**config.mk**
```make
export PLATFORM = ihp-sg13g2
export DESIGN_NAME = lmc_ram_ctrl
export DESIGN_NICKNAME = d
export VERILOG_FILES = /design/src/rtl/lmc_ram_ctrl.sv
export SDC_FILE = /design/constraint.sdc
export NUM_CORES = 1
export LEC_CHECK = 0
export BUFFER_PORTS_ARGS = -buffer_cell sg13g2_buf_2
export CAP_MARGIN = 20
export CORE_MARGIN = 25
export CORE_UTILIZATION = 56
export CTS_CLUSTER_SIZE = 7
export DETAILED_ROUTE_END_ITERATION = 12
export PLACE_DENSITY = 0.78
export SYNTH_ARGS = -nofsm -noshare
export SYNTH_HDL_FRONTEND = slang
export SYNTH_SLANG_ARGS = --single-unit
```
**constraint.sdc**
```tcl
create_clock -name clk -period 1.75 [get_ports clk]
set_input_delay 0.2625 -clock clk [delete_from_list [all_inputs] [get_ports clk]]
set_output_delay 0.2625 -clock clk [all_outputs]
set_load 0.02 [all_outputs]
```
**src/rtl/lmc_ram_ctrl.sv**
```systemverilog
// LMC main memory: DEPTH signed words, boot-image loader, req/ack access port,
// registered read data and address range checking. Boot image is a packed parameter.
module lmc_ram_ctrl #(
  parameter int unsigned DEPTH  = 100,
  parameter int unsigned DATA_W = 11,
  parameter int unsigned ADDR_W = 7,
  parameter logic [DEPTH*DATA_W-1:0] INIT_IMAGE = '0
) (
  input  logic              clk,
  input  logic              reset,
  input  logic              req,
  input  logic              we,
  input  logic [ADDR_W-1:0] addr,
  input  logic [DATA_W-1:0] wdata,
  input  logic              reload,
  output logic [DATA_W-1:0] rdata,
  output logic              ack,
  output logic              err,
  output logic              busy
);

  localparam logic [0:0] ST_INIT = 1'b0;
  localparam logic [0:0] ST_IDLE = 1'b1;

  localparam logic [1:0] RD_HOLD  = 2'd0;
  localparam logic [1:0] RD_MEM   = 2'd1;
  localparam logic [1:0] RD_WDATA = 2'd2;
  localparam logic [1:0] RD_ZERO  = 2'd3;

  localparam logic [ADDR_W-1:0] LAST_PTR  = ADDR_W'(DEPTH - 1);
  localparam logic [ADDR_W:0]   DEPTH_EXT = (ADDR_W+1)'(DEPTH);

  logic [DATA_W-1:0] rom [DEPTH];
  logic [DATA_W-1:0] mem [DEPTH];

  logic [0:0]        state, state_nxt;
  logic [ADDR_W-1:0] ptr, ptr_nxt;
  logic              ack_nxt, err_nxt, busy_nxt;
  logic [1:0]        rd_sel_c;
  logic              in_range_c;
  logic              mem_we_c;
  logic [ADDR_W-1:0] mem_addr_c;
  logic [DATA_W-1:0] mem_wdata_c;

  // Unpack the boot image into one word per entry
  for (genvar i = 0; i < int'(DEPTH); i++) begin : g_rom
    assign rom[i] = INIT_IMAGE[i*DATA_W +: DATA_W];
  end

  // Unsigned compare with one spare bit so DEPTH == 2**ADDR_W also works
  assign in_range_c = ({1'b0, addr} < DEPTH_EXT);

  // Next-state, RAM write port and output selection
  always_comb begin
    state_nxt   = state;
    ptr_nxt     = ptr;
    mem_we_c    = 1'b0;
    mem_addr_c  = ptr;
    mem_wdata_c = rom[ptr];
    ack_nxt     = 1'b0;
    err_nxt     = 1'b0;
    rd_sel_c    = RD_HOLD;
    case (state)
      ST_INIT: begin
        mem_we_c = 1'b1;
        if (ptr == LAST_PTR) begin
          state_nxt = ST_IDLE;
          ptr_nxt   = '0;
        end else begin
          ptr_nxt = ptr + ADDR_W'(1);
        end
      end
      default: begin
        if (req) begin
          ack_nxt = 1'b1;
          if (!in_range_c) begin
            err_nxt  = 1'b1;
            rd_sel_c = RD_ZERO;
          end else if (we) begin
            mem_we_c    = 1'b1;
            mem_addr_c  = addr;
            mem_wdata_c = wdata;
            rd_sel_c    = RD_WDATA;
          end else begin
            rd_sel_c = RD_MEM;
          end
        end
        // A same-cycle access is still served; the loader takes over next cycle
        if (reload) begin
          state_nxt = ST_INIT;
          ptr_nxt   = '0;
        end
      end
    endcase
    busy_nxt = (state_nxt == ST_INIT);
  end

  // State and registered outputs
  always_ff @(posedge clk) begin
    if (reset) begin
      state <= ST_INIT;
      ptr   <= '0;
      busy  <= 1'b1;
      ack   <= 1'b0;
      err   <= 1'b0;
      rdata <= '0;
    end else begin
      state <= state_nxt;
      ptr   <= ptr_nxt;
      busy  <= busy_nxt;
      ack   <= ack_nxt;
      err   <= err_nxt;
      case (rd_sel_c)
        RD_MEM:   rdata <= mem[addr];
        RD_WDATA: rdata <= wdata;
        RD_ZERO:  rdata <= '0;
        default:  rdata <= rdata;
      endcase
    end
  end

  // Storage array, single write port
  always_ff @(posedge clk) begin
    if (mem_we_c && !reset) begin
      mem[mem_addr_c] <= mem_wdata_c;
    end
  end

endmodule

```
# --- Word-level counts from Yosys, hierarchy flattened ---
# Memory sizes are Yosys's and may differ from the RTL's.
# Cells that the tools add are included.
word_totals:
  regBits: 22
  mem_bits_rw: 1100
  mem_bits_ro: 1408
  inputBits: 23
  output_inout_bits: 14
  word_cells: 54
  memories: 2
memory_table:
  columns: ["name", "words", "width", "rd", "rd_clocked_by_memory_dff", "write_ports", "line_no", "source"]
  rows:
  - ["(name not given)", 128, 11, 1, 0, 0, "59", "mem_wdata_c = rom[ptr];"]
  - ["mem", 100, 11, 1, 0, 1, "34", "logic [DATA_W-1:0] mem [DEPTH];"]
classes:
  add_sub_neg: 1
  magnitude_cmp: 2
  n_eq_ne: 5
  muxes: 29
  bitwise: 4
  n_reduce_logical: 5
ops:
  columns: ["cell", "n"]
  rows:
  - ["$mux 11", 6]
  - ["$mux 7", 7]
  - ["$pmux 11 s3", 1]
  - ["$mux 1", 11]
  - ["$ge 8x8->1 const B", 1]
  - ["$mux 2", 4]
  - ["$not 7->8", 1]
  - ["$add 7x1->7 const B", 1]
  - ["$eq 7x7->1 const B", 1]
  - ["$lt 7x7->1 const B", 1]
  - ["$eq 2x2->1 const B", 2]
  - ["$not 1->1", 3]
  - ["$reduce_bool 3->1", 1]
  - ["$reduce_or 3->1", 1]
  - ["$eq 2x1->1 const B", 1]
  - ["$ne 2x2->1 const B", 1]
  - ["$reduce_or 2->1", 1]
  - ["$logic_and 1x1->1", 1]
  - ["$logic_not 1->1", 1]

# --- Longest topological paths before layout ---
# Gate-level depths: netlist of run 1.
logic_depth:
  word_depth: 8
  depth_mapped: 13
  ltp_nobuf: 6

# --- Worst setup path before layout of run 1 ---
# OpenSTA, ideal clock, no wires.
synth_path:
  path_kind: "in2reg"
  startpoint: "in addr[2]"
  endpoint: "mem mem[0][3]"
  setup_ns: 0.122
  t_arrival_ns: 1.639
  t_required_ns: 1.628
  setup_slack_ns: -0.011
  stages: 12
  n_path_buf: 6
  cell_sequence: "buf_8 > or3_1 > buf_4 > a21o_2 > buf_16 > mux2_1 > buf_1 > nand3_1 > buf_2 > nor3_2 > buf_4 > mux2_1"
synth_via:
  elab_chain_cells: 7
  elab_cells_between_ends: 14
  cone_classes: "order compare (1); mux (12); reduce/logical (1)"
synth_rtl:
  columns: ["element", "line_no", "source"]
  rows:
  - ["start, declared", "13", "input logic [ADDR_W-1:0] addr,"]
  - ["$lt 7x7->1", "51", "assign in_range_c = ({1'b0, addr} < DEPTH_EXT);"]
  - ["$mux 1", "76", "if (!in_range_c) begin"]
  - ["$mux 1", "74", "if (req) begin"]
  - ["$mux 1", "63", "case (state)"]
  - ["$logic_and 1x1->1", "124", "if (mem_we_c && !reset) begin"]
  - ["$mux 1", "124", null]
  - ["$mux 1 (implied by the code)", "125", "mem[mem_addr_c] <= mem_wdata_c;"]
  - ["end, declared", "34", null]
# Several ways; a longest one is shown, not always the timed one.

# --- Final worst setup path of run 1 ---
layout_path:
  startpoint: "reg state"
  endpoint: "mem mem[71][6]"
layout_via:
  elab_chain_cells: 4
  elab_cells_between_ends: 6
  cone_classes: "mux (5); reduce/logical (1)"
layout_rtl:
  columns: ["element", "line_no", "source"]
  rows:
  - ["start, declared", "36", "logic [0:0] state, state_nxt;"]
  - ["start signal, assigned", "108", "state <= state_nxt;"]
  - ["$mux 1", "63", null]
  - ["$logic_and 1x1->1", "124", null]
  - ["$mux 1", "124", null]
  - ["$mux 1 (implied by the code)", "125", null]
# Several ways; a longest one is shown, not always the timed one.

==> results of run 1 <==
-- flip-flops by register name, summed over array words and instances (netlist names) --
| register | count |
|---|---|
| rdata | 11 |
| busy | 1 |
| err | 1 |
| ptr | 7 |
| ack | 1 |
| mem | 1100 |
| state | 1 |
-- metal layers --
| metal | up-vias | wire length [um] | GRT usage | share of wire |
|---|---|---|---|---|
| Metal4 | 53 | 7735 | 0.003465 | 0.037 |
| Metal1 | 16782 | - | - | - |
| Metal5 | - | 584 | 0.0001714 | 0.0028 |
| Metal2 | 15986 | 105100 | 0.2866 | 0.51 |
| Metal3 | 880 | 93480 | 0.1999 | 0.45 |
-- power groups by stage --
stage	registers [mW]	logic (mW)	clock network, mW
2_1_floorplan	35.0	1.45	0
3_3_place_gp	35.0	1.99	0
3_5_place_dp	35.0	1.99	0
4_1_cts	34.8	2.01	25.8
5_1_grt	34.8	2.23	26.8
6_report	34.8	2.13	25.9
-- final timing paths --
path | end | cells after the start
worst max-delay path | mem[71][6] | 12
worst min-delay path | ptr[0] | 4
worst max register to register | mem[71][6] | 12
worst min register to register | mem[13][9] | 1
-- per-stage QoR --
stage,std cells,area [um^2]
2_1_floorplan,4662,105300
3_3_place_gp,5127,114100
3_5_place_dp,5127,114100
4_1_cts,5353,124000
5_1_grt,5381,125000
6_report,5383,125100
-- what timing repair did --
action | CTS | global route
hold buffers | 1 | 0
pin swaps | 9 | 30
setup buffers | 13 | 34
endpoints found under the setup margin | 1109 | 910
gates cloned | 0 | 0
resized for setup | 22 | 133
endpoints found under the hold margin | 1 | 0
-- worst register-to-register path, stage by stage, from the launching register on --
cell and delay (ns):
dfrbpq_2 0.22, nand3_1 0.06, buf_4 0.12, a21o_2 0.13
buf_2 0.12, a22oi_1 0.08, buf_2 0.11, buf_1 0.11
nor4_2 0.18, buf_2 0.16, nand2_2 0.12, buf_8 0.13
mux2_1 0.14
-- layout by cell type (no fill, tap or decap), drive strengths merged, types with 4 or more instances in the layout --
cell type  count
a21o          15
a21oi         35
a221oi        24
a22oi         20
and2          33
buf         1141
dfrbpq      1122
inv           12
mux2        1182
mux4         291
nand2        109
nand2b        30
nand3         26
nand3b         4
nand4          7
nor2          71
nor2b         16
nor3          22
nor4          18
o21ai         61
or2            7
or3            6
tiehi       1122
-- cells by family after synthesis --
| logic type | count (synthesis) | share of synthesized area |
|---|---|---|
| AOI/OAI and AO/OA | 155 | 0.01715 |
| buffers and inverters | 435 | 0.04793 |
| xor gates and xnor gates | 2 | 0.0002987 |
| muxes | 1473 | 0.3348 |
| and+or+nand+nor | 353 | 0.03413 |
| other | 1 | 0.00007468 |
| DFF | 1122 | 0.5656 |
-- area by class of cell --
type	instances	area, um^2
tie cells	1122	8143
fillers	6214	46210
inverters	12	65.32
repair buffers	930	14470
multi-input cells	1983	37780
flip-flops and latches	1122	54970
clock buffers	212	9616
diodes	2	10.89
-- cell usage after synthesis (4+ instances only) --
cell type | number | area (um^2)
buf_4 | 115 | 1669
nand2_2 | 36 | 391.9
nand4_1 | 7 | 76.20
a221oi_1 | 24 | 348.4
dfrbpq_1 | 1122 | 54970
inv_1 | 12 | 65.32
o21ai_1 | 61 | 553.4
a21oi_2 | 7 | 101.6
nand3b_1 | 4 | 50.80
buf_1 | 153 | 1110
and2_1 | 33 | 299.4
or2_1 | 7 | 63.50
nand2_1 | 73 | 529.8
a21o_1 | 14 | 177.8
nand3_1 | 26 | 235.9
a22oi_1 | 20 | 217.0
nor2_1 | 70 | 508.0
mux4_1 | 291 | 11090
a21oi_1 | 28 | 254.0
nor2b_1 | 15 | 136.1
buf_2 | 133 | 1207
nor4_2 | 12 | 261.3
buf_8 | 18 | 424.6
nand2b_1 | 30 | 272.2
buf_16 | 4 | 181.4
nor4_1 | 6 | 65.32
or3_1 | 6 | 76.20
nor3_1 | 12 | 108.9
nor3_2 | 10 | 163.3
mux2_1 | 1182 | 21450
==> impl_metrics.yaml, run 1 <==
outcome:
  status: "finished, violations left"
  failed_checks: "max-fanout violations, negative setup slack"
final_layout:
  fin_util: 0.7302
  area_growth_pct: 28.69
  final_layout_size_suffix_gt1_frac: 0.1829
  fin_nets: 5404
setup_path:
  worst-path-buf-inv: 6
  cp.arrival_ns: 2.08
  crit_start: "state"
  path_delay_family: "buffers and inverters"
  crit_type: "flip-flop to flip-flop"
  endpoint_kind: "flip-flop"
  r2r_start: "state"
  crit_fanout: 8
  cp_cell_sequence: "nand3_1, buf_4, a21o_2, buf_2, a22oi_1, buf_2, buf_1, nor4_2, buf_2, nand2_2, buf_8, mux2_1"
  cp_slowest_cell: "dfrbpq_2"
  r2r_slack_ns: -0.03
  crit_path_start_kind: "flip-flop"
  crit_required_ns: 2.04
  worst_path_most_repeated_cell: "buf_2"
  slowest_delay_ns: 0.22
drt:
  viasPerCell: 6.261
  first_pass_iters: 5
  avgRoutedWirePerCell_um: 38.44
  vias: 33701
  drc: 0
  drtAntennaViolNets: 0
  drt_iter0_markers: 2086
  wirelength_mm: 206.9
timing:
  max_slew_margin: 0.8638
  tightest_slew_ns: 0.3416
  rsz0062_at_grt: "true"
  slew_viol_final: 0
  drv_fanout: 1
  skew_ns: 0.01263
  period_needed_ns: 1.782
  max_freq_mhz: 561.3
  hold_slack_ns: 0.1484
  setup_slack_ns: -0.03169
  hold_violations: 0
  tns_ns: -0.3626
  setup_violations: 27
  min_period_over_period: 1.018
power_and_ir_drop:
  swShare: 0.1480
  pwr-share-clk: 0.412
  p_int_mw: 53.48
  power.share.combinational: 0.034
  p_sw_mw: 9.289
  power_mw: 62.77
  ir_worst_vdd_v: 0.01532
  pwr-share-seq: 0.554
  p_leak_nw: 4081
  pwr_density_cell_nw_per_um2: 502.0
cts:
  cts.clk_slew.worst_paths_ns: 0.03
  cts_tree: "built"
  h-tree-depth: 5
  cts-root-buf: "buf_16"
  clockBufferDepth: 4
  clock_sinks: 1122
  clock_latency_ns: 0.42
  cts_buffers: 210
place:
  place_hpwl_mm: 154.4
  place_congestion: 0.5553
  dpl_worst_slack_ns: -0.4208
  numPortBuffers: 36
synthesis:
  ys_seq_area_frac: 0.5656
  yosys_warnings: 1
  synth-main-ff-cell: "dfrbpq_1"
  synth.distinct_cells: 37
  syn_avg_cell_area_um2: 27.44
  netlist_area_um2: 97180
  syn_inst: 3541
  ys_ff_latch: 1122
job:
  cap_violations: 0
floorplanning:
  rows: 109
  ios: 37
  die_h_um: 466.6
  die_area_um2: 217700
  dieWidth_um: 466.6
  fp.coreArea_um2: 171300
  taps: 0
  initial_utilization: 0.5674
grt:
  grt_pass1_vias: 35838
  antenna_found_initial: 2
  grt_usage: 0.1205
  grt_pass1_wl_mm: 298.2
  grt_max_degree: 17
  gr-total-overflow: 0
worst_hold_path:
  holdCritPathClass: "input pin to flip-flop"
  hp-start: "reload"
Note: power is estimated with default switching activity, not from simulation.
==> inputs of run 2 (changes only) <==
--- a/config.mk
+++ b/config.mk
@@ -8,10 +8,10 @@
 export BUFFER_PORTS_ARGS = -buffer_cell sg13g2_buf_2
 export CAP_MARGIN = 20
 export CORE_MARGIN = 25
-export CORE_UTILIZATION = 56
+export CORE_UTILIZATION = 55
 export CTS_CLUSTER_SIZE = 7
 export DETAILED_ROUTE_END_ITERATION = 12
-export PLACE_DENSITY = 0.78
+export PLACE_DENSITY = 0.77
 export SYNTH_ARGS = -nofsm -noshare
 export SYNTH_HDL_FRONTEND = slang
 export SYNTH_SLANG_ARGS = --single-unit
==> run 2 against run 1 <==
  * Power is essentially flat
  * Critical path depth down 2
  * First-iteration DRC count is 0.43% lower
  * Die area rose by 1.6%
  * Clock-buffer cell count unchanged
  * The flow still finishes with violations (max-fanout violations, negative setup slack)
  * Combinational power about the same
  * Clock power about the same
  * Cell count hardly changed
  * Highest routed layer unchanged
  * Routed wire length decreased by 1.6%
  * Non-clock buffer count is 1 lower
  * Global-route usage down 0.37 points
  * Critical path type unchanged
==> impl_metrics.yaml, run 2 (synthesis results as in run 1) <==
final_layout:
  final_cells: 5382
  largest_reg_flops: 1100
  fin_nets: 5403
  fillers: 6608
  largest_registers: "mem: 1100 flops, rdata: 11 flops, ptr: 7 flops"
  area_growth_pct: 28.14
  fin_util: 0.7139
  final_area_um2: 124500
  top_register: "mem"
  most-common-layout-cells: "mux2_1 (1181), dfrbpq_1 (1122), tiehi (1122), mux4_1 (291), buf_1 (273)"
  final_layout_size_suffix_gt1_frac: 0.1797
  final_common_cell: "mux2_1"
cts:
  cts-root-buf: "buf_16"
  clock_latency_ns: 0.42
  cts_tree: "built"
  h-tree-depth: 5
  clockBufferDepth: 4
  cts.clk_slew.worst_paths_ns: 0.02
  cts_buffers: 210
  clock_sinks: 1122
timing:
  min_period_over_period: 1.035
  setup_slack_ns: -0.06192
  hold_violations: 0
  skew_ns: 0.01064
  drv_fanout: 1
  tns_ns: -1.244
  hold_slack_ns: 0.1779
  max_slew_margin: 0.8280
  max_freq_mhz: 551.9
  tightest_slew_ns: 0.4312
  slew_viol_final: 0
  period_needed_ns: 1.812
  setup_violations: 73
  rsz0062_at_grt: "true"
setup_path:
  crit_fanout: 7
  crit_required_ns: 2.04
  cp.arrival_ns: 2.10
  crit_path_start_kind: "flip-flop"
  crit_type: "flip-flop to flip-flop"
  reg2reg_depth: 10
  r2r_start: "state"
  crit_start: "state"
  endpoint_kind: "flip-flop"
job:
  cap_violations: 0
drt:
  viasPerCell: 6.196
  first_pass_iters: 5
  avgRoutedWirePerCell_um: 37.85
  drtAntennaViolNets: 0
  wirelength_mm: 203.7
  drt-metal2-wl_mm: 104.1
  wl_metal4_mm: 5.563
  drt_iter0_markers: 2077
  wl_metal3_mm: 92.45
  vias: 33348
  drc: 0
place:
  numPortBuffers: 36
  placed_cells: 5154
  place_congestion: 0.5429
  place_hpwl_mm: 153.3
  dpl_worst_slack_ns: -0.4224
  place_area_um2: 114400
outcome:
  status: "finished, violations left"
  failed_checks: "max-fanout violations, negative setup slack"
power_and_ir_drop:
  ir_worst_vdd_v: 0.01166
  pwr_density_cell_nw_per_um2: 504.1
  p_leak_nw: 4279
  power_mw: 62.77
floorplanning:
  die_area_um2: 221200
  initial_utilization: 0.5571
  die_h_um: 470.3
  dieWidth_um: 470.3
  fp.coreArea_um2: 174400
  taps: 0
  ios: 37
  rows: 110
worst_hold_path:
  holdCritPathClass: "input pin to flip-flop"
  hp-start: "reload"
  hold_path_depth: 4
grt:
  antenna_found_initial: 1
  grt_pass1_wl_mm: 295.8
  grt_usage: 0.1168
  grt_max_degree: 17
  grt_pass1_vias: 35972
  gr-total-overflow: 0
run 2: cell count changes in the layout (fill, tap and decap cells not counted), sizes merged:
cell / delta
buf: -1
run 2: path summary, 6_finish.rpt:
kind	end	slack, ns
hold reg to reg	mem[35][6]	0.30
setup reg to reg	mem[9][8]	-0.06
hold / removal	ptr[0]	0.18
setup / recovery	mem[9][8]	-0.06
run 2: layout make-up:
class | count | area (um^2) | area share
multi-input cells | 1983 | 37690 | 0.3027
clock buffers | 212 | 9616 | 0.07722
flip-flops and latches | 1122 | 54970 | 0.4414
inverters | 12 | 65.32 | 0.0005245
repair buffers | 929 | 14040 | 0.1127
tie cells | 1122 | 8143 | 0.06539
diodes | 2 | 10.89 | 0.00008742
run 2: critical path: stages, from the launching register on:
cell      delay, ns
dfrbpq_1       0.18
nand3_1        0.17
buf_2          0.18
nor4_2         0.22
a21o_1         0.17
o21ai_1        0.09
buf_4          0.13
nor4_2         0.18
buf_8          0.14
buf_8          0.09
mux2_1         0.16
run 2: timing repair:
action / in CTS / in global routing
resized for setup: 5 / 50
hold buffers: 1 / 0
setup endpoints to repair: 80 / 680
setup buffers: 1 / 14
endpoints found under the hold margin: 1 / 0
gates cloned: 0 / 0
pin swaps: 1 / 15
run 2: layer usage:
metal   up-vias  part of all wire  GRT usage
Metal1    16769                 -          -
Metal3      766              0.45     0.1942
Metal4       70             0.027   0.002166
Metal5        -            0.0076   0.002268
Metal2    15743              0.51     0.2757
run 2: power by group:
group | switching, mW | total [mW] | internal (mW)
registers | 0.00609 | 34.8 | 34.8
logic | 1.03 | 2.15 | 1.12
clock network | 8.25 | 25.9 | 17.6
==> inputs of run 3 (changes only) <==
--- a/config.mk
+++ b/config.mk
@@ -12,6 +12,7 @@
 export CTS_CLUSTER_SIZE = 7
 export DETAILED_ROUTE_END_ITERATION = 12
 export PLACE_DENSITY = 0.77
+export RECOVER_POWER = 25
 export SYNTH_ARGS = -nofsm -noshare
 export SYNTH_HDL_FRONTEND = slang
 export SYNTH_SLANG_ARGS = --single-unit
==> run 3 against run 2 <==
  * Clock power hardly changed
  * Via count barely moved
  * Clock-buffer cell count is the same
  * Hold slack about the same
  * The run still ends with max-fanout violations, negative setup slack unresolved
  * Largest cell class unchanged
==> impl_metrics.yaml, run 3 (synthesis results as in run 1) <==
timing:
  skew_ns: 0.01111
  hold_violations: 0
  setup_slack_ns: -0.04957
  drv_fanout: 1
  period_needed_ns: 1.800
  tightest_slew_ns: 0.4514
  min_period_over_period: 1.028
  max_slew_margin: 0.8200
  slew_viol_final: 0
  setup_violations: 51
  max_freq_mhz: 555.7
  rsz0062_at_grt: "true"
power_and_ir_drop:
  swShare: 0.1478
  p_leak_nw: 4280
  p_sw_mw: 9.275
  p_int_mw: 53.48
  pwr-share-clk: 0.412
  pwr_density_cell_nw_per_um2: 504.2
  power.share.combinational: 0.034
  power_mw: 62.76
  pwr-share-seq: 0.554
  ir_worst_vdd_v: 0.01167
cts:
  cts_buffers: 210
  h-tree-depth: 5
  clock_latency_ns: 0.42
  cts.clk_slew.worst_paths_ns: 0.03
  clockBufferDepth: 4
  cts-root-buf: "buf_16"
  clock_sinks: 1122
  cts_tree: "built"
worst_hold_path:
  holdCritPathClass: "input pin to flip-flop"
drt:
  vias: 33342
  drt_iter0_markers: 2060
  drtAntennaViolNets: 0
  drc: 0
  viasPerCell: 6.196
  wirelength_mm: 203.7
  avgRoutedWirePerCell_um: 37.85
  first_pass_iters: 5
floorplanning:
  die_area_um2: 221200
  rows: 110
  ios: 37
  taps: 0
  dieWidth_um: 470.3
  initial_utilization: 0.5571
  fp.coreArea_um2: 174400
  die_h_um: 470.3
setup_path:
  r2r_slack_ns: -0.05
  crit_start: "state"
  critPathCapture: "mem[9][8]"
  crit_type: "flip-flop to flip-flop"
  slowest_delay_ns: 0.21
  r2r_start: "state"
  worst-path-buf-inv: 4
  cp.depth: 10
  crit_required_ns: 2.04
  cp_slowest_cell: "nor4_2"
  crit_fanout: 7
  endpoint_kind: "flip-flop"
  crit_path_start_kind: "flip-flop"
  rr_endpoint: "mem[9][8]"
  cp_cell_sequence: "nand3_1, buf_2, nor4_2, a21o_1, o21ai_1, buf_4, nor4_2, buf_8, buf_8, mux2_1"
  reg2reg_depth: 10
  cp.arrival_ns: 2.09
  path_delay_family: "simple AND/OR/NAND/NOR gates"
final_layout:
  most-common-layout-cells: "mux2_1 (1181), dfrbpq_1 (1122), tiehi (1122), mux4_1 (291), buf_1 (289)"
  fin_nets: 5403
  fin_util: 0.7137
  area_growth_pct: 28.10
  largest_reg_flops: 1100
  final_layout_size_suffix_gt1_frac: 0.1768
  top_register: "mem"
  largest_registers: "mem: 1100 flops, rdata: 11 flops, ptr: 7 flops"
  final_common_cell: "mux2_1"
place:
  numPortBuffers: 36
  place_hpwl_mm: 153.3
  place_congestion: 0.5429
grt:
  grt_max_degree: 17
  gr-total-overflow: 0
  grt_pass1_wl_mm: 295.8
  grt_usage: 0.1168
  grt_pass1_vias: 35972
  antenna_found_initial: 1
outcome:
  failed_checks: "max-fanout violations, negative setup slack"
  status: "finished, violations left"
job:
  cap_violations: 0
## run 3: cell types whose count changed in the layout (fill, tap and decap cells not counted), sizes merged
| cell | before | now |
|---|---|---|
| antennanp | 2 | 1 |
## run 3: what timing repair did
item | CTS | global route
pin swaps | 1 | 15
resized for setup | 5 | 50
hold endpoints to repair | 1 | 0
setup buffers | 1 | 14
endpoints found under the setup margin | 80 | 680
hold buffers | 1 | 0
## run 3: power groups by stage
stage / Sequential [mW] / Combinational (mW) / Clock [mW]
after floorplan: 35.0 / 1.45 / 0
after global routing: 34.8 / 2.25 / 26.8
after detailed placement: 35.0 / 2.03 / 0
after global placement: 35.0 / 2.03 / 0
final: 34.8 / 2.14 / 25.8
after CTS: 34.8 / 2.04 / 25.9
## run 3: tightest hold or removal path, stage by stage
cell	delay [ns]
buf_2	0.11
nor2b_1	0.07
a21oi_1	0.08
nor2_1	0.03
## run 3: area by class of cell
class / count / area (um^2)
inverter: 12 / 65.32
clock buffer: 212 / 9616
antenna: 1 / 5.443
tie: 1122 / 8143
sequential: 1122 / 54970
timing repair buffer: 929 / 14000
multi-input combinational: 1983 / 37690
fill: 6615 / 49950
## run 3: worst min-delay path by stage
stage                    start         end  slack (ns)  cells after the start
floorplan           mem[35][6]  mem[35][6]        0.26                      2
global placement    mem[35][6]  mem[35][6]        0.29                      2
detailed placement  mem[35][6]  mem[35][6]        0.30                      2
CTS                     reload      ptr[0]        0.08                      4
global route            reload      ptr[0]        0.09                      4
finish                  reload      ptr[0]        0.18                      4
## run 3: metal layers
layer	track usage	part of all wire	routed length, um
Metal4	0.002166	0.029	5892
Metal2	0.2757	0.51	103700
Metal3	0.1942	0.45	92580
Metal5	0.002268	0.0073	1483
## run 3: stage by stage
step / setup TNS [ns] / setup slack [ns] / cell area (um^2) / hold slack [ns] / cells
after floorplan: 0 / 0.003691 / 105300 / 0.2617 / 4662
after global placement: -223.83 / -0.4531 / 114400 / 0.2928 / 5154
after detailed placement: -247.60 / -0.4224 / 114400 / 0.2969 / 5154
after CTS: -0.1958 / -0.02888 / 124100 / 0.07625 / 5368
after global routing: -3.789 / -0.08536 / 124500 / 0.09417 / 5381
final: -0.9325 / -0.04957 / 124500 / 0.1784 / 5381
